`config.mk`:
```
export PLATFORM = ihp-sg13g2
export DESIGN_NAME = pipeline_stage4_mem_flat
export DESIGN_NICKNAME = d
export VERILOG_FILES = /design/src/rtl/pipeline_stage4_mem_if.sv /design/src/rtl/pipeline_stage4_mem.sv /design/src/flat_wrapper.sv
export SDC_FILE = /design/constraint.sdc
export NUM_CORES = 1
export LEC_CHECK = 0
export BUFFER_PORTS_ARGS = -buffer_cell sg13g2_buf_2
export CORE_ASPECT_RATIO = 1.4
export CORE_MARGIN = 22
export CORE_UTILIZATION = 35
export CTS_BUF_LIST = sg13g2_buf_16
export CTS_CLUSTER_DIAMETER = 150
export CTS_CLUSTER_SIZE = 5
export DETAILED_ROUTE_END_ITERATION = 10
export PLACE_DENSITY_LB_ADDON = 0.15
export RECOVER_POWER = 25
export SKIP_CTS_REPAIR_TIMING = 1
export SYNTH_ARGS = -nofsm -noshare
export SYNTH_HDL_FRONTEND = slang
export SYNTH_SLANG_ARGS = --single-unit
```
`constraint.sdc`:
```
create_clock -name clk -period 2.4 [get_ports clk]
set_input_delay 0.24 -clock clk [delete_from_list [all_inputs] [get_ports clk]]
set_output_delay 0.24 -clock clk [all_outputs]
set_load 0.01 [all_outputs]
```
`src/rtl/pipeline_stage4_mem_if.sv`:
```
// Data-memory request/response bus between the MEM stage (master) and the data memory (slave).
// A request is accepted in the cycle with req=1 and ready=1; load data returns later with rvalid.
interface pipeline_stage4_mem_if;
    logic        req;
    logic        we;
    logic [31:0] addr;
    logic [31:0] wdata;
    logic [3:0]  be;
    logic        ready;
    logic        rvalid;
    logic [31:0] rdata;

    modport master (output req, we, addr, wdata, be, input ready, rvalid, rdata);
    modport slave  (input req, we, addr, wdata, be, output ready, rvalid, rdata);
endinterface

```
`src/rtl/pipeline_stage4_mem.sv`:
```
// MEM stage of the 5-stage RISC-V pipeline: issues loads/stores on the data-memory bus,
// stalls upstream while a transaction is outstanding and registers the MEM/WB bundle.
module pipeline_stage4_mem (
    input  logic                         clk,
    input  logic                         rst,
    input  logic                         RegWrite,
    input  logic                         MemWrite,
    input  logic [1:0]                   Result,
    input  logic [4:0]                   RdD,
    input  logic [31:0]                  ALU_Result,
    input  logic [31:0]                  wdata,
    input  logic [31:0]                  pc_incr4,
    input  logic [1:0]                   access_type,
    input  logic                         u,
    pipeline_stage4_mem_if.master        dmem,
    output logic                         stall_o,
    output logic                         misalign_o,
    output logic                         RegWrite_o,
    output logic [1:0]                   Result_o,
    output logic [4:0]                   RdD_o,
    output logic [31:0]                  ALU_Result_o,
    output logic [31:0]                  ReadData_o,
    output logic [31:0]                  pc_incr4_o
);

    typedef enum logic [1:0] {
        IDLE      = 2'd0,
        WAIT_ACK  = 2'd1,
        WAIT_DATA = 2'd2
    } state_t;

    state_t      state_q, state_d;
    logic        regwrite_q, regwrite_d;
    logic [1:0]  result_q, result_d;
    logic [4:0]  rdd_q, rdd_d;
    logic [31:0] alu_q, alu_d;
    logic [31:0] rdata_q, rdata_d;
    logic [31:0] pc_q, pc_d;
    logic        misalign_q, misalign_d;

    logic        is_store_s, is_load_s, mem_op_s, misalign_s;
    logic        req_s, stall_s, complete_s, bubble_s;
    logic [1:0]  off_s;
    logic [3:0]  be_s;
    logic [31:0] wdata_rep_s;

    // Extract the addressed byte/half from the response word and extend it to 32 bits.
    function automatic logic [31:0] format_load(input logic [31:0] rdata,
                                                input logic [1:0]  off,
                                                input logic [1:0]  size,
                                                input logic        uns);
        logic [31:0] sh;
        sh = rdata >> {off, 3'b000};
        case (size)
            2'b00:   format_load = {{24{~uns & sh[7]}},  sh[7:0]};
            2'b01:   format_load = {{16{~uns & sh[15]}}, sh[15:0]};
            default: format_load = rdata;
        endcase
    endfunction

    assign is_store_s = MemWrite;
    assign is_load_s  = ~MemWrite & (Result == 2'b01);
    assign mem_op_s   = is_store_s | is_load_s;
    assign off_s      = ALU_Result[1:0];

    // Alignment check, byte enables and lane-replicated store data by access size.
    always_comb begin
        misalign_s  = 1'b0;
        be_s        = 4'b1111;
        wdata_rep_s = wdata;
        case (access_type)
            2'b00: begin
                misalign_s  = 1'b0;
                be_s        = 4'b0001 << off_s;
                wdata_rep_s = {4{wdata[7:0]}};
            end
            2'b01: begin
                misalign_s  = off_s[0];
                be_s        = 4'b0011 << off_s;
                wdata_rep_s = {2{wdata[15:0]}};
            end
            default: begin
                misalign_s  = (off_s != 2'b00);
                be_s        = 4'b1111;
                wdata_rep_s = wdata;
            end
        endcase
    end

    // Access FSM decode: request, stall, completion and next state.
    always_comb begin
        state_d    = state_q;
        req_s      = 1'b0;
        stall_s    = 1'b0;
        complete_s = 1'b0;
        bubble_s   = 1'b0;
        case (state_q)
            IDLE: begin
                if (!mem_op_s) begin
                    complete_s = 1'b1;
                end else if (misalign_s) begin
                    complete_s = 1'b1;
                    bubble_s   = 1'b1;
                end else begin
                    req_s = 1'b1;
                    if (dmem.ready) begin
                        if (is_store_s) begin
                            complete_s = 1'b1;
                        end else begin
                            stall_s = 1'b1;
                            state_d = WAIT_DATA;
                        end
                    end else begin
                        stall_s = 1'b1;
                        state_d = WAIT_ACK;
                    end
                end
            end
            WAIT_ACK: begin
                req_s = 1'b1;
                if (dmem.ready) begin
                    if (is_store_s) begin
                        complete_s = 1'b1;
                        state_d    = IDLE;
                    end else begin
                        stall_s = 1'b1;
                        state_d = WAIT_DATA;
                    end
                end else begin
                    stall_s = 1'b1;
                end
            end
            WAIT_DATA: begin
                if (dmem.rvalid) begin
                    complete_s = 1'b1;
                    state_d    = IDLE;
                end else begin
                    stall_s = 1'b1;
                end
            end
            default: begin
                state_d = IDLE;
            end
        endcase
    end

    // MEM/WB next value: the instruction on completion, otherwise a bubble.
    always_comb begin
        misalign_d = bubble_s;
        if (complete_s && !bubble_s) begin
            regwrite_d = RegWrite;
            result_d   = Result;
            rdd_d      = RdD;
            alu_d      = ALU_Result;
            rdata_d    = is_load_s ? format_load(dmem.rdata, off_s, access_type, u) : 32'd0;
            pc_d       = pc_incr4;
        end else begin
            regwrite_d = 1'b0;
            result_d   = 2'b00;
            rdd_d      = 5'd0;
            alu_d      = 32'd0;
            rdata_d    = 32'd0;
            pc_d       = 32'd0;
        end
    end

    // State and MEM/WB register.
    always_ff @(posedge clk or posedge rst) begin
        if (rst) begin
            state_q    <= IDLE;
            regwrite_q <= 1'b0;
            result_q   <= 2'b00;
            rdd_q      <= 5'd0;
            alu_q      <= 32'd0;
            rdata_q    <= 32'd0;
            pc_q       <= 32'd0;
            misalign_q <= 1'b0;
        end else begin
            state_q    <= state_d;
            regwrite_q <= regwrite_d;
            result_q   <= result_d;
            rdd_q      <= rdd_d;
            alu_q      <= alu_d;
            rdata_q    <= rdata_d;
            pc_q       <= pc_d;
            misalign_q <= misalign_d;
        end
    end

    // Request and stall are gated by rst so an in-flight access is dropped immediately.
    assign dmem.req   = req_s & ~rst;
    assign dmem.we    = MemWrite;
    assign dmem.addr  = {ALU_Result[31:2], 2'b00};
    assign dmem.be    = be_s;
    assign dmem.wdata = wdata_rep_s;
    assign stall_o    = stall_s & ~rst;

    assign misalign_o   = misalign_q;
    assign RegWrite_o   = regwrite_q;
    assign Result_o     = result_q;
    assign RdD_o        = rdd_q;
    assign ALU_Result_o = alu_q;
    assign ReadData_o   = rdata_q;
    assign pc_incr4_o   = pc_q;

endmodule

```
`src/flat_wrapper.sv`:
```
// flat-port wrapper written by rule: the top's interface ports become plain ports
module pipeline_stage4_mem_flat 
  (clk, rst, RegWrite, MemWrite, Result, RdD, ALU_Result, wdata, pc_incr4, access_type, u, stall_o, misalign_o, RegWrite_o, Result_o, RdD_o, ALU_Result_o, ReadData_o, pc_incr4_o, dmem_req, dmem_we, dmem_addr, dmem_wdata, dmem_be, dmem_ready, dmem_rvalid, dmem_rdata);
  pipeline_stage4_mem_if dmem_i ();
  input  logic clk;
  input  logic rst;
  input  logic RegWrite;
  input  logic MemWrite;
  input  logic [1:0] Result;
  input  logic [4:0] RdD;
  input  logic [31:0] ALU_Result;
  input  logic [31:0] wdata;
  input  logic [31:0] pc_incr4;
  input  logic [1:0] access_type;
  input  logic u;
  output logic stall_o;
  output logic misalign_o;
  output logic RegWrite_o;
  output logic [1:0] Result_o;
  output logic [4:0] RdD_o;
  output logic [31:0] ALU_Result_o;
  output logic [31:0] ReadData_o;
  output logic [31:0] pc_incr4_o;
  output wire logic [$bits(dmem_i.req)-1:0] dmem_req;
  output wire logic [$bits(dmem_i.we)-1:0] dmem_we;
  output wire logic [$bits(dmem_i.addr)-1:0] dmem_addr;
  output wire logic [$bits(dmem_i.wdata)-1:0] dmem_wdata;
  output wire logic [$bits(dmem_i.be)-1:0] dmem_be;
  input wire logic [$bits(dmem_i.ready)-1:0] dmem_ready;
  input wire logic [$bits(dmem_i.rvalid)-1:0] dmem_rvalid;
  input wire logic [$bits(dmem_i.rdata)-1:0] dmem_rdata;
  assign dmem_req = dmem_i.req;
  assign dmem_we = dmem_i.we;
  assign dmem_addr = dmem_i.addr;
  assign dmem_wdata = dmem_i.wdata;
  assign dmem_be = dmem_i.be;
  assign dmem_i.ready = dmem_ready;
  assign dmem_i.rvalid = dmem_rvalid;
  assign dmem_i.rdata = dmem_rdata;
  pipeline_stage4_mem u_core (.clk(clk), .rst(rst), .RegWrite(RegWrite), .MemWrite(MemWrite), .Result(Result), .RdD(RdD), .ALU_Result(ALU_Result), .wdata(wdata), .pc_incr4(pc_incr4), .access_type(access_type), .u(u), .dmem(dmem_i), .stall_o(stall_o), .misalign_o(misalign_o), .RegWrite_o(RegWrite_o), .Result_o(Result_o), .RdD_o(RdD_o), .ALU_Result_o(ALU_Result_o), .ReadData_o(ReadData_o), .pc_incr4_o(pc_incr4_o));
endmodule
```
### Word level (Yosys, flattened, before mapping)

Cells that the tools add are included.

* equality and inequality tests: 9
* shift-type cells: 3
* multiplexer cells: 37
* bitwise gates (word level): 9
* reductions and logical operators: 6

Operator list (number)
* 32-bit two-way mux: 4
* 32-bit case mux with 2 select lines: 2
* 32-bit by 5-bit >> shifter with 16-bit output: 1
* 1-bit two-way mux: 16
* 2-bit two-way mux: 8
* 4-bit case mux with 2 select lines: 1
* 2-bit by 1-bit == test with 1-bit output, second input constant: 3
* 2-bit != test, second input constant: 3
* 1-bit case mux with 3 select lines: 2
* 2-bit case mux with 3 select lines: 1
* 1-bit AND: 5
* 5-bit two-way mux: 1
* 5-bit AND reduction: 1
* 2-bit zero test: 2
* 1-bit case mux with 2 select lines: 2
* 1-bit by 2-bit left shift with 4-bit output, first input constant: 1
* 2-bit by 2-bit left shift with 4-bit output, first input constant: 1
* 3-bit != test, second input constant: 1
* 1-bit NOT: 3
* 2-bit == test, second input constant: 1
* 2-bit by 1-bit != test with 1-bit output, second input constant: 1
* 2-bit nonzero test: 1
* 1-bit logical AND: 1
* 1-bit zero test: 1
* 1-bit OR: 1

* register bits: 107
* word-level logic and storage cells: 72

### Depth between registers and ports, before layout

Gate-level depths: netlist (run 1).

* word-level depth: 8
* depth in mapped cells: 7

### Worst setup path after synthesis (run 1)

OpenSTA, ideal clock, no wires.

* path type: input to output
* start point: input ALU_Result[0]
* end point: output stall_o
* arrival: 0.826 ns
* data required time: 2.160 ns
* setup slack: 1.334 ns
* stages: 5
* buffers on the path: 1
* cells stage by stage: buf_8 or2_1 a221oi_1 nand3_1 a21oi_1

* word-level cells in the longest chain between the ends: 6

Ends and longest elaborated chain
* from (decl): line flat_wrapper.sv:11 `input logic [31:0] ALU_Result;`
* 2-bit nonzero test: line pipeline_stage4_mem.sv:83 `misalign_s = (off_s != 2'b00);`
* 1-bit case mux with 2 select lines (*): line pipeline_stage4_mem.sv:71 `case (access_type)`
* 1-bit two-way mux (*): line pipeline_stage4_mem.sv:101 `end else if (misalign_s) begin`
* 1-bit two-way mux (*): line pipeline_stage4_mem.sv:99 `if (!mem_op_s) begin`
* 1-bit case mux with 3 select lines (*): line pipeline_stage4_mem.sv:97 `case (state_q)`
* 1-bit AND (*): line pipeline_stage4_mem.sv:196 `assign stall_o = stall_s & ~rst;`
* to (decl): line flat_wrapper.sv:16 `output logic stall_o;`

Every way passes the cells marked *; elsewhere a longest branch is shown, timed or not.

### Final worst setup path (run 1)

* start point: input access_type[1]
* end point: output dmem_wdata[28]

* word-level cells in the longest chain between the ends: 2
* elaborated cells between the ends (all ways): 3
* classes of those cells: eq/ne: 1; mux: 1; reduce/logical: 1

Ends and longest elaborated chain
* from (decl): line flat_wrapper.sv:14 `input logic [1:0] access_type;`
* 2-bit by 1-bit == test with 1-bit output or 2-bit zero test (tied branches): line pipeline_stage4_mem.sv:71
* 32-bit case mux with 2 select lines (*): line pipeline_stage4_mem.sv:71
* to (decl): line flat_wrapper.sv:27 `output wire logic [$bits(dmem_i.wdata)-1:0] dmem_wdata;`

Marked as above.

==> impl_summary.md, run 1 <==
Global routing
The number of antenna violations at the first check in global routing is 0. The pin count of the biggest net entering global routing is 17. The first global-routing pass estimated 39.3 mm of wire. The final global-route overflow total is 0.

The number of global-route vias before repair came to between 5,000 and 6,000. The global-route usage over all layers is 0.0806.

Worst setup path
The number of buffers and inverters on the critical path is 5. STA classifies the critical path startpoint as an input port. Counting stages on the worst path, the most repeated cell is sg13g2_buf_1. The signal on the critical path passes through buf_2, buf_1, buf_1, buf_1, nand2_1, o21ai_1, buf_2. On the critical path the largest part of the delay comes from buffers and inverters.

The critical path in this run is classified as input port to output port. STA puts the critical path data required time at ~2200 ps. In this design, the stage delay of the slowest critical-path cell is 250 ps. The endpoint type of the worst setup path is an output port.

The maximum fanout encountered on the critical timing path is 8. The arrival time of the worst setup path is between 1000 and 1500 ps. For this design, the slowest cell found on the critical path is sg13g2_buf_1.

Routing
The detailed router finished its first iteration with roughly 190 violations. The detail route stage leaves a number of antenna-violating nets equal to 0. Summed over all layers, the routed wires come to approximately 27 mm. In the final routing, the length of wire on Metal2 measures around 14 mm.

Signal routing reaches up to Metal4. The post-detailed-route wirelength per cell is 31.2 um. After detailed routing, the number of remaining DRC violations is 0. The Metal3 wire length is 13.1 mm. The count of TritonRoute iterations in the first routing pass is 4. The mean number of vias per cell is approximately 5.3. The via count is 4,673.

In the detailed route, the total length drawn on Metal4 is 279 um.

Placement
In this run, placement finished with an instance count of 852. The instance area at placement is about 12,000 sq um. The number of I/O port buffers is approximately 320.

The HPWL after detailed placement is roughly 24 mm. The routability-driven placement congestion ratio is roughly 0.64.

Die
The full die area is 44,800 sq um. For this configuration, the core starts out at a cell density of 0.352. The die is 185 um wide. Across the placement rows, the number of tap cells is 0. The number of ports placed on the die boundary is 320. In this run the vertical extent of the chip is 242 um.

After floorplanning, the core was sized to cover 27,700 sq um. The site row count is between 50 and 60.

Finish
In the layout the commonest cells are sg13g2_buf_2, sg13g2_buf_1, sg13g2_dfrbpq_1. The commonest non-fill, non-tap cell in the layout is sg13g2_buf_2. The layout overhead on the synthesized area is 31.7%. The fraction of layout cells with a size suffix above 1 is 0.391.

After the last flow step, the layout net total stands at 1,015. The number of fillers in the final layout is 1,702. The repair_antennas step left the layout with diodes totalling 0. With fillers left out, the area of the finished cells amounts to 12,900 sq um.

After the flow finishes, the layout carries non-filler instances totaling 874.

Clock network
The clock latency at the later pin of the worst-skew pair is ~220 ps. The number of sinks handled by clock tree synthesis is 107. The clock tree root buffer cell is sg13g2_buf_16. In this run the deepest clock path goes through 2 buffers. The H-tree was split into 4 levels. The clock tree from TritonCTS is done. The clock-pin transition on the worst setup and hold timing paths is 30 ps. The total CTS buffers is 17.

STA
The portion of the clock cycle consumed by the worst path in the final layout is 0.616. The max-slew violation count came to 0. Setup repair after global routing left no endpoint under its margin. The timing-limited maximum frequency is 676 MHz. The actual slew at the worst max-slew pin is 426 ps. The number of setup violations in the final report is 0. The accumulated negative setup slack is 0 ps. Counting I/O delays and the setup requirement, the final critical path takes 1480 ps. The worst pin sits at a relative slew slack of 0.830. Across the routed clock network, the largest skew measured is 7.90 ps. The max-fanout violation count is 1. The number of hold violations in the final report came to 0.

Job
The max-capacitance violation count is 0.

Synthesis
Of the total synthesized cell area, the portion taken by XOR and XNOR cells is 0.00149. The post-synthesis area per instance is 18.0 sq um. The netlist area before placement is 9770 sq um.

For this run, the number of Yosys warnings is 1. The share of synthesized area spent on multiplexers is 0.0371. The area share of and/or/nand/nor cells after synthesis is 0.0685.

The main combinational cell family by area after synthesis is compound AO/OA/AOI/OAI gates. The count of cell types in the netlist is 31. The most used flip-flop cell after synthesis is sg13g2_dfrbpq_1. The post-synthesis compound-gate area fraction is 0.206. Counting flops and latches in the post-synthesis netlist gives 107. The synthesized instance count is 542. The sequential cell area fraction in the yosys report is 0.536.

Power and ir drop
Power spread over the standard cell area amounts to 368 nW/um^2. For this design the static power due to leakage is about 1.0 uW. The total chip power is 4730 uW. The worst-case vdd ir drop is 4.72 mV.

Worst hold path
The class of the tightest hold or removal check is input port to register.

Run status
The flow ran to the end, but the final reports show violations. The checks that failed: fanout limit.
[sequential cells by signal (all words and copies together) (netlist names)]
name and flops:
u_core.ReadData_o 32, u_core.ALU_Result_o 32, u_core.RegWrite_o 1, u_core.pc_incr4_o 32
u_core.state_q 2, u_core.RdD_o 5, u_core.misalign_o 1, u_core.Result_o 2
[metrics by stage]
stage | util | hold slack, ps | worst slack, ps
detailed placement | 0.440 | 312 | 790
CTS | 0.469 | 140 | 910
finish | 0.464 | 156 | 921
floorplan | - | 279 | 114
global placement | 0.440 | 315 | 840
global route | 0.464 | 125 | 850
[synth_stat cells, types with 2 or more instances]
| cell type | number | area share |
|---|---|---|
| sg13g2_a221oi_1 | 8 | 0.012 |
| sg13g2_nand3b_1 | 8 | 0.010 |
| sg13g2_nand3_1 | 8 | 0.0074 |
| sg13g2_dfrbpq_1 | 107 | 0.54 |
| sg13g2_inv_1 | 85 | 0.047 |
| sg13g2_nor3_1 | 2 | 0.0019 |
| sg13g2_buf_1 | 53 | 0.039 |
| sg13g2_mux2_1 | 20 | 0.037 |
| sg13g2_o21ai_1 | 29 | 0.027 |
| sg13g2_a21o_1 | 2 | 0.0026 |
| sg13g2_buf_4 | 9 | 0.013 |
| sg13g2_buf_2 | 7 | 0.0065 |
| sg13g2_a22oi_1 | 10 | 0.011 |
| sg13g2_buf_8 | 4 | 0.0097 |
| sg13g2_a21oi_2 | 71 | 0.11 |
| sg13g2_nand2_1 | 21 | 0.016 |
| sg13g2_buf_16 | 7 | 0.032 |
| sg13g2_nor2_1 | 10 | 0.0074 |
| sg13g2_nand2b_1 | 8 | 0.0074 |
| sg13g2_a21oi_1 | 52 | 0.048 |
| sg13g2_nor2b_1 | 11 | 0.010 |
[power breakdown]
part / switching, uW / internal (uW)
registers: 22.3 / 2580
logic: 341 / 256
clock network: 508 / 1030
total: 871 / 3860
[metal layers]
layer | vias up | track usage
Metal1 | 2475 | -
Metal2 | 2129 | 0.194
Metal3 | 69 | 0.134
Metal4 | 0 | 0
Metal5 | - | 0
[final cells by class]
cell class / instances / area (sq um) / share of cell area
clock inverters: 5 / 27.2 / 0.00212
multi-input cells: 268 / 3060 / 0.238
repair buffers: 389 / 3280 / 0.255
flip-flops and latches: 107 / 5240 / 0.407
tie cells: 2 / 14.5 / 0.00113
clock buffers: 17 / 771 / 0.0599
inverters: 86 / 470 / 0.0365
[logic make-up (layout without fill, tap and decap cells)]
family | count (synthesis) | in the layout
flip-flops | 107 | 107
XOR/XNOR | 1 | 1
AND/OR/NAND/NOR | 75 | 75
multiplexers | 20 | 20
AO/OA/AOI/OAI | 172 | 172
other | 1 | 2
buffers and inverters | 166 | 497
[worst paths after layout]
path,from,endpoint,slack (ps),depth (start not counted)
setup reg to reg,u_core.state_q[1]$_DFFE_PP0P_,u_core.ReadData_o[25]$_DFF_PP0_,980,6
max in group asynchronous,rst,u_core.ALU_Result_o[17]$_DFF_PP0_,1300,5
hold / removal,dmem_ready,u_core.state_q[0]$_DFFE_PP0P_,160,2
setup / recovery,access_type[1],dmem_wdata[28],920,7
min in group asynchronous,rst,u_core.state_q[0]$_DFFE_PP0P_,440,2
hold reg to reg,u_core.state_q[0]$_DFFE_PP0P_,u_core.misalign_o$_DFF_PP0_,330,1
Power figures use the tool's default switching activity.
==> inputs of run 2 (changes only) <==
Settings changed: ABC_AREA from default to 1.
Clock period 2.4 ns to 1.3 ns, I/O delays scaled along.
==> impl_summary.md, run 2 <==
Routing
The Metal3 wire length is roughly 14 mm. Across all layers, the routed design uses 4,483 vias. The count of nets left with antenna violations after detail routing is 0. The uppermost metal layer occupied by signal nets is Metal4.

In the detailed route, the total length drawn on Metal4 is 392 um. The count of routing violations after the opening detailed-route iteration is 215. In the routed layout, each cell is associated on average with a via count of 5.14. After detailed routing, the wire length on Metal2 is about 14 mm.

The pre-antenna-repair detailed-routing pass consisted of 4 iterations. After detailed routing, the average wire length per cell comes to 31.8 um. For this block, the routed nets add up to 27.7 mm of wire. In the routed design, unresolved DRC markers number 0.

Finish
The count of antenna diodes in the layout is 0. Excluding fillers, the count of instances in the completed layout stands at 872. The commonest non-fill, non-tap cell in the layout is sg13g2_buf_2. Of the cells placed in the final design, the portion with a size suffix greater than 1 is 0.503. For this run, the post-layout net count is 1,013. In the layout the commonest cells are sg13g2_buf_2, sg13g2_dfrbpq_1, sg13g2_nor2b_2. The final instance area is 13,000 sq um. At the end of the flow the core is filled with cells to 0.479. From synthesis to final layout, the design area changed by 33.9%. The layout has 1,635 filler cells.

Global routing
The final global-route overflow total is 0. The number of global-route vias before repair came to 4,856. The first-pass GRT wire length is roughly 39 mm.

Entering global routing, the biggest net connects 17 pins. The global-route usage over all layers is 0.0817. The number of antenna violations at the first check in global routing is 0.

Die
The full die area is 44,500 sq um. The number of ports placed on the die boundary is 320. The floorplan has 51 rows. The starting density of the core is 0.358. The width of the die is 185 um. The core area is 27,100 sq um. The die extent in y is 241 um. The number of tap instances is 0.

STA
In the finished design, the share of the clock period the worst path needs comes to 0.897. Setup violations remaining at the end of the flow were counted as 0. The timing-limited maximum frequency is 858 MHz. Setup repair after global routing left no endpoint under its margin. Headroom to the max-slew limit came out at 0.902. The max-fanout violation count is 1. Summed over all failing endpoints, the final setup total negative slack is 0 ps. Between clock sinks in the finished design, the worst skew comes to 4.92 ps. The actual slew at the worst max-slew pin is between 200 and 250 ps. The max-slew violation count is 0.

The number of hold violations in the final report is 0. For the finished layout, the period the worst path requires is 1170 ps.

Clock network
The total CTS buffers is 17. The number of H-tree levels is 4. The clock tree from TritonCTS is done. The root buffer cell chosen for the clock tree is sg13g2_buf_16.

For the worst-skew pair, the clock arrives at the later sink with an insertion delay of 220 ps. In this run the deepest clock path goes through 2 buffers. The clock drives 107 sinks. The clock-pin transition on the worst setup and hold timing paths is 30 ps.

Worst setup path
The critical path start-end classification is register to register. The arrival time of the worst setup path is 1260 ps. The worst reg-to-reg setup slack is 130 ps. Traced cell by cell, the critical path runs through nor2_1, nand4_1, buf_1, nand3_1, buf_8, buf_1, nor2b_2. The startpoint identified for the worst register-to-register timing path is u_core.state_q[0]$_DFFE_PP0P_. In this run the worst path has a maximum fanout of 8.

The endpoint identified for the worst register-to-register timing path is u_core.ReadData_o[19]$_DFF_PP0_. The endpoint type of the worst setup path is a register. For this run, the slowest stage of the critical path takes 200 ps. The startpoint kind of the worst setup timing path is a register. By instance count, the cell type seen most on the critical path is sg13g2_buf_1.

The cell with the biggest individual delay on the critical path is sg13g2_dfrbpq_1. Data on the critical path is required at its endpoint by between 1000 and 1500 ps. Measured in cells, the most critical reg-to-reg path has a length of 7.

Synthesis
Counting every instance in the synthesized netlist gives roughly 530. The largest total area in the synthesized netlist belongs to sg13g2_dfrbpq_1. After synthesis the cells add up to 9710 sq um.

The netlist uses 26 different library cells. In the synthesized netlist the dominant register cell turns out to be sg13g2_dfrbpq_1. For this run, the register share of the synthesized area comes to 0.540.

Dividing the synthesized area by the synthesized cell count gives 18.4 sq um. Yosys attributes the largest share of cell area to sg13g2_dfrbpq_1, sg13g2_nor2b_2, sg13g2_nand2_1. In this run, synthesis produced a sequential element count of about 110. The leading cell type by number of instances after synthesis is sg13g2_dfrbpq_1. Sorting the synthesized cells by how often they occur yields sg13g2_dfrbpq_1, sg13g2_nor2b_2, sg13g2_nand2_1. Of the post-synthesis cell area, the dominant cell type holds 0.540. The number of warnings reported in the yosys synthesis log is 1.

Placement
Once placement finished, the instance area stood at around 12,000 sq um. Including well taps, the total number of placed cells is 850. The congestion estimate from routability-driven global placement came to 0.668. The HPWL after detailed placement is 24.2 mm.

The count of buffers added on input and output ports is 317.

Worst hold path
The min-delay analysis places its worst path in the category input port to register. The startpoint of the lowest-slack hold path is RegWrite. The hold path depth is 2.

The path with the worst hold slack has its endpoint at u_core.RegWrite_o$_DFF_PP0_.

Power and ir drop
The power density over the cells is 786 nW/um^2. IR analysis of the VDD net gives a maximum drop of between 6 and 7 mV. The analysis attributes to cell leakage a power of between 0.9 and 1 uW. The completed layout was analyzed and its total power is 10,200 uW.

Run status
The run finished, with violations left. The final reports fail on fanout limit.

Job
The tool flagged a number of max-cap violations equal to 0.
## run 2: cells by family (layout without fill, tap and decap cells)
family / Yosys count / count (layout) / share of synthesized area
AOI/OAI and AO/OA: 48 / 48 / 0.0480
muxes: 8 / 8 / 0.0150
buffers and inverters: 101 / 445 / 0.127
and+or+nand+nor: 262 / 262 / 0.270
DFF: 107 / 107 / 0.540
other: 1 / 2 / 0.000748
## run 2: worst max-delay path: cells and delay by family, from the launching register on
family	cells	cell delay, ps
and+or+nand+nor	4	500
buffers and inverters	3	350
DFF	1	200
## run 2: how the worst max path moves through the flow
stage                                  start                                 to  slack (ps)  cells past startpoint
2_1_floorplan                            rst   u_core.ALU_Result_o[0]$_DFF_PP0_          30                      1
3_3_place_gp                   ALU_Result[0]    u_core.ReadData_o[20]$_DFF_PP0_          90                      9
3_5_place_dp                       Result[0]  u_core.ALU_Result_o[27]$_DFF_PP0_          60                     10
4_1_cts        u_core.state_q[0]$_DFFE_PP0P_    u_core.ReadData_o[19]$_DFF_PP0_         130                      7
5_1_grt        u_core.state_q[0]$_DFFE_PP0P_    u_core.ReadData_o[18]$_DFF_PP0_          10                      7
6_report       u_core.state_q[0]$_DFFE_PP0P_    u_core.ReadData_o[19]$_DFF_PP0_         130                      7
## run 2: metrics by stage
step | hold WS [ps] | worst slack, ps
after floorplan | 220 | 25.4
after global placement | 288 | 89.4
after detailed placement | 288 | 57.5
after CTS | 45.5 | 125
after global routing | 39.4 | 12.3
final | 68.7 | 135
## run 2: layer usage
metal / vias to the layer above / global-route usage
Metal1: 2402 / -
Metal2: 2018 / 0.194
Metal3: 63 / 0.138
Metal4: 0 / 0
Metal5: - / 0
## run 2: cell type report
class,count,area [sq um],share of cell area
tie cells,2,14.5,0.00112
clock buffers,17,771,0.0593
clock inverters,5,27.2,0.00209
repair buffers,392,3530,0.272
flip-flops and latches,107,5240,0.403
inverters,31,183,0.0141
multi-input cells,318,3230,0.248
## run 2: report_power, final
group / total, uW / internal, uW / switching [uW]
registers: 5330 / 5240 / 94.4
logic: 2070 / 993 / 1080
clock network: 2810 / 1900 / 915
total: 10200 / 8130 / 2090
==> inputs of run 3 (changes only) <==
Settings changed: ABC_AREA 1 to default, CORE_MARGIN 22 to default.
==> impl_summary.md, run 3 (same netlist as run 1, synthesis figures left out) <==
Run status
The flow ran to the end, but the final reports show violations. The checks that failed: fanout limit.

Finish
The register cell area after layout is 5240 sq um. The count of antenna diodes in the layout is 0. The library cells used most frequently in the layout, excluding fill and tap cells, are sg13g2_buf_2, sg13g2_dfrbpq_1, sg13g2_buf_1.

The library cell used most frequently in the layout, excluding fill and tap cells, is sg13g2_buf_2. In the final layout, the multi-input gates occupy 3060 sq um. From synthesis to final layout, the design area changed by 34.2%. Of the cells placed in the final design, the portion with a size suffix greater than 1 is 0.439. The number of fillers in the final layout is between 1,500 and 2,000. The net count reported at finish is 1,023.

STA
The number of hold violations in the final report is 0. At the pin with the least slew margin, the transition time is about 360 ps. The portion of the clock cycle consumed by the worst path in the final layout is 0.876. The number of setup violations in the final report is 0. Across all hold checks on the routed design, the worst slack comes to ~60 ps. Setup repair after global routing left no endpoint under its margin. The accumulated negative setup slack is 0 ps.

The final critical-path required period is 1140 ps. Headroom to the max-slew limit came out at 0.857. The max-fanout violation count is 1. The max-slew violation count is 0.

Static timing analysis puts the maximum clock frequency at between 800 and 900 MHz. Clock skew on the completed layout was measured at around 6.4 ps.

Clock network
Clock tree synthesis selected as its root buffer the cell sg13g2_buf_16. The total CTS buffers is 17. Clock-pin slew was measured on the worst setup and hold paths at 30 ps. The number of H-tree levels is 4. The maximum buffer depth of the clock tree is 2. For the worst-skew pair, the clock arrives at the later sink with an insertion delay of between 200 and 250 ps. The clock drives approximately 110 sinks.

TritonCTS built the clock tree.

Placement
The number of I/O port buffers is 317. The routability-driven placement congestion ratio is 0.638. The HPWL after detailed placement is 22.4 mm.

Job
Max-cap violations in this run came to 0.

Power and ir drop
The worst-case vdd ir drop is ~18 mV. The power density over the cells is ~670 nW/um^2. The reported leakage power is 0.960 uW.

Global routing
The pin count of the biggest net entering global routing is 17. After global routing the overflow that remains totals 0. The number of antenna violations at the first check in global routing came to 0. The first global-routing pass estimated 38.5 mm of wire. The number of global-route vias before repair is 4,974. The global-route usage over all layers is 0.0852.

Worst setup path
The critical path in this run is classified as register to register. STA classifies the critical path startpoint as a register. The worst endpoint required time is 1380 ps. Along the worst path, the maximum fanout reaches 8. The endpoint type of the worst setup path is a register.

The arrival time of the worst setup path is about 1200 ps.

Routing
After detailed routing, the number of vias per cell comes to 5.36. The count of nets left with antenna violations after detail routing is 0. The post-detailed-route wirelength per cell is 29.8 um. The routed layout has 4,727 vias. Wires add up to 26.3 mm.

The count of routing violations after the opening detailed-route iteration is 274. For this run, design rule violations remaining after detail routing come to 0. The count of TritonRoute iterations in the first routing pass is 4.

Die
The core area is 27,100 sq um. After floorplanning, the core was divided into 51 placement rows. The die is roughly 180 um wide.

The full die area is 41,000 sq um. In this run the count of I/O pins placed on the die edge is 320. The die extent in y is about 230 um.

The initial utilization of the core area, before any placement, comes to 0.360. Across the placement rows, the number of tap cells is 0.

Worst hold path
In this run the worst hold path is classified as input port to register.
[run 3: changes by cell type in the layout (fill, tap and decap cells not counted), moves of 7 or more]
cell / before / now
sg13g2_o21ai_1: 21 / 29
sg13g2_a21oi_1: 10 / 52
sg13g2_a22oi_1: 17 / 10
sg13g2_mux2_1: 8 / 20
sg13g2_nand3_1: 38 / 8
sg13g2_nand2_2: 14 / 1
sg13g2_a21oi_2: 0 / 71
sg13g2_a221oi_1: 0 / 8
sg13g2_buf_1: 92 / 103
sg13g2_inv_1: 32 / 90
sg13g2_nand3b_1: 0 / 8
sg13g2_nand2_1: 79 / 21
sg13g2_nor2b_2: 97 / 0
[run 3: critical path, stage by stage (launching register included)]
cell and delay [ps]:
sg13g2_dfrbpq_1 210, sg13g2_inv_2 60, sg13g2_nor2_1 130, sg13g2_nand4_1 170, sg13g2_buf_4 130, sg13g2_buf_4 90, sg13g2_buf_1 130, sg13g2_a21oi_1 90
[run 3: cell type report]
| cell class | instances | area share |
|---|---|---|
| timing repair buffer | 397 | 0.269 |
| multi-input combinational | 268 | 0.234 |
| inverter | 86 | 0.0358 |
| clock inverter | 5 | 0.00207 |
| clock buffer | 17 | 0.0588 |
| sequential | 107 | 0.400 |
| tie | 2 | 0.00111 |
[run 3: path summary, 6_finish.rpt]
| kind | startpoint | cells after the start | slack (ps) | end |
|---|---|---|---|---|
| max | u_core.state_q[1]$_DFFE_PP0P_ | 7 | 160 | u_core.ReadData_o[12]$_DFF_PP0_ |
| min | dmem_ready | 2 | 60 | u_core.state_q[0]$_DFFE_PP0P_ |
| max reg2reg | u_core.state_q[1]$_DFFE_PP0P_ | 7 | 160 | u_core.ReadData_o[12]$_DFF_PP0_ |
| min reg2reg | u_core.state_q[0]$_DFFE_PP0P_ | 1 | 320 | u_core.misalign_o$_DFF_PP0_ |
| max in group asynchronous | rst | 4 | 470 | u_core.ALU_Result_o[29]$_DFF_PP0_ |
| min in group asynchronous | rst | 2 | 330 | u_core.ReadData_o[29]$_DFF_PP0_ |
[run 3: through the flow]
stage          utilization  cells  setup WS (ps)  power (uW)  area (sq um)
6_report             0.484    882            161        8810         13100
5_1_grt              0.484    882           38.9        9120         13100
3_3_place_gp         0.458    860            136        6000         12400
4_1_cts              0.488    882            146        8910         13200
3_5_place_dp         0.458    860           91.8        6010         12400
2_1_floorplan            -    543           25.4        5470          9780
[run 3: layer usage]
| layer | track usage | wire [um] | vias to the layer above |
|---|---|---|---|
| Metal1 | - | - | 2495 |
| Metal2 | 0.217 | 13900 | 2146 |
| Metal3 | 0.132 | 11900 | 86 |
| Metal4 | 0 | 542 | 0 |
| Metal5 | 0 | 0 | - |
[run 3: power breakdown]
part / switching (uW) / internal [uW] / total, uW
Combinational: 623 / 522 / 1150
Sequential: 43.7 / 4760 / 4800
Clock: 962 / 1900 / 2860
Total: 1630 / 7180 / 8810
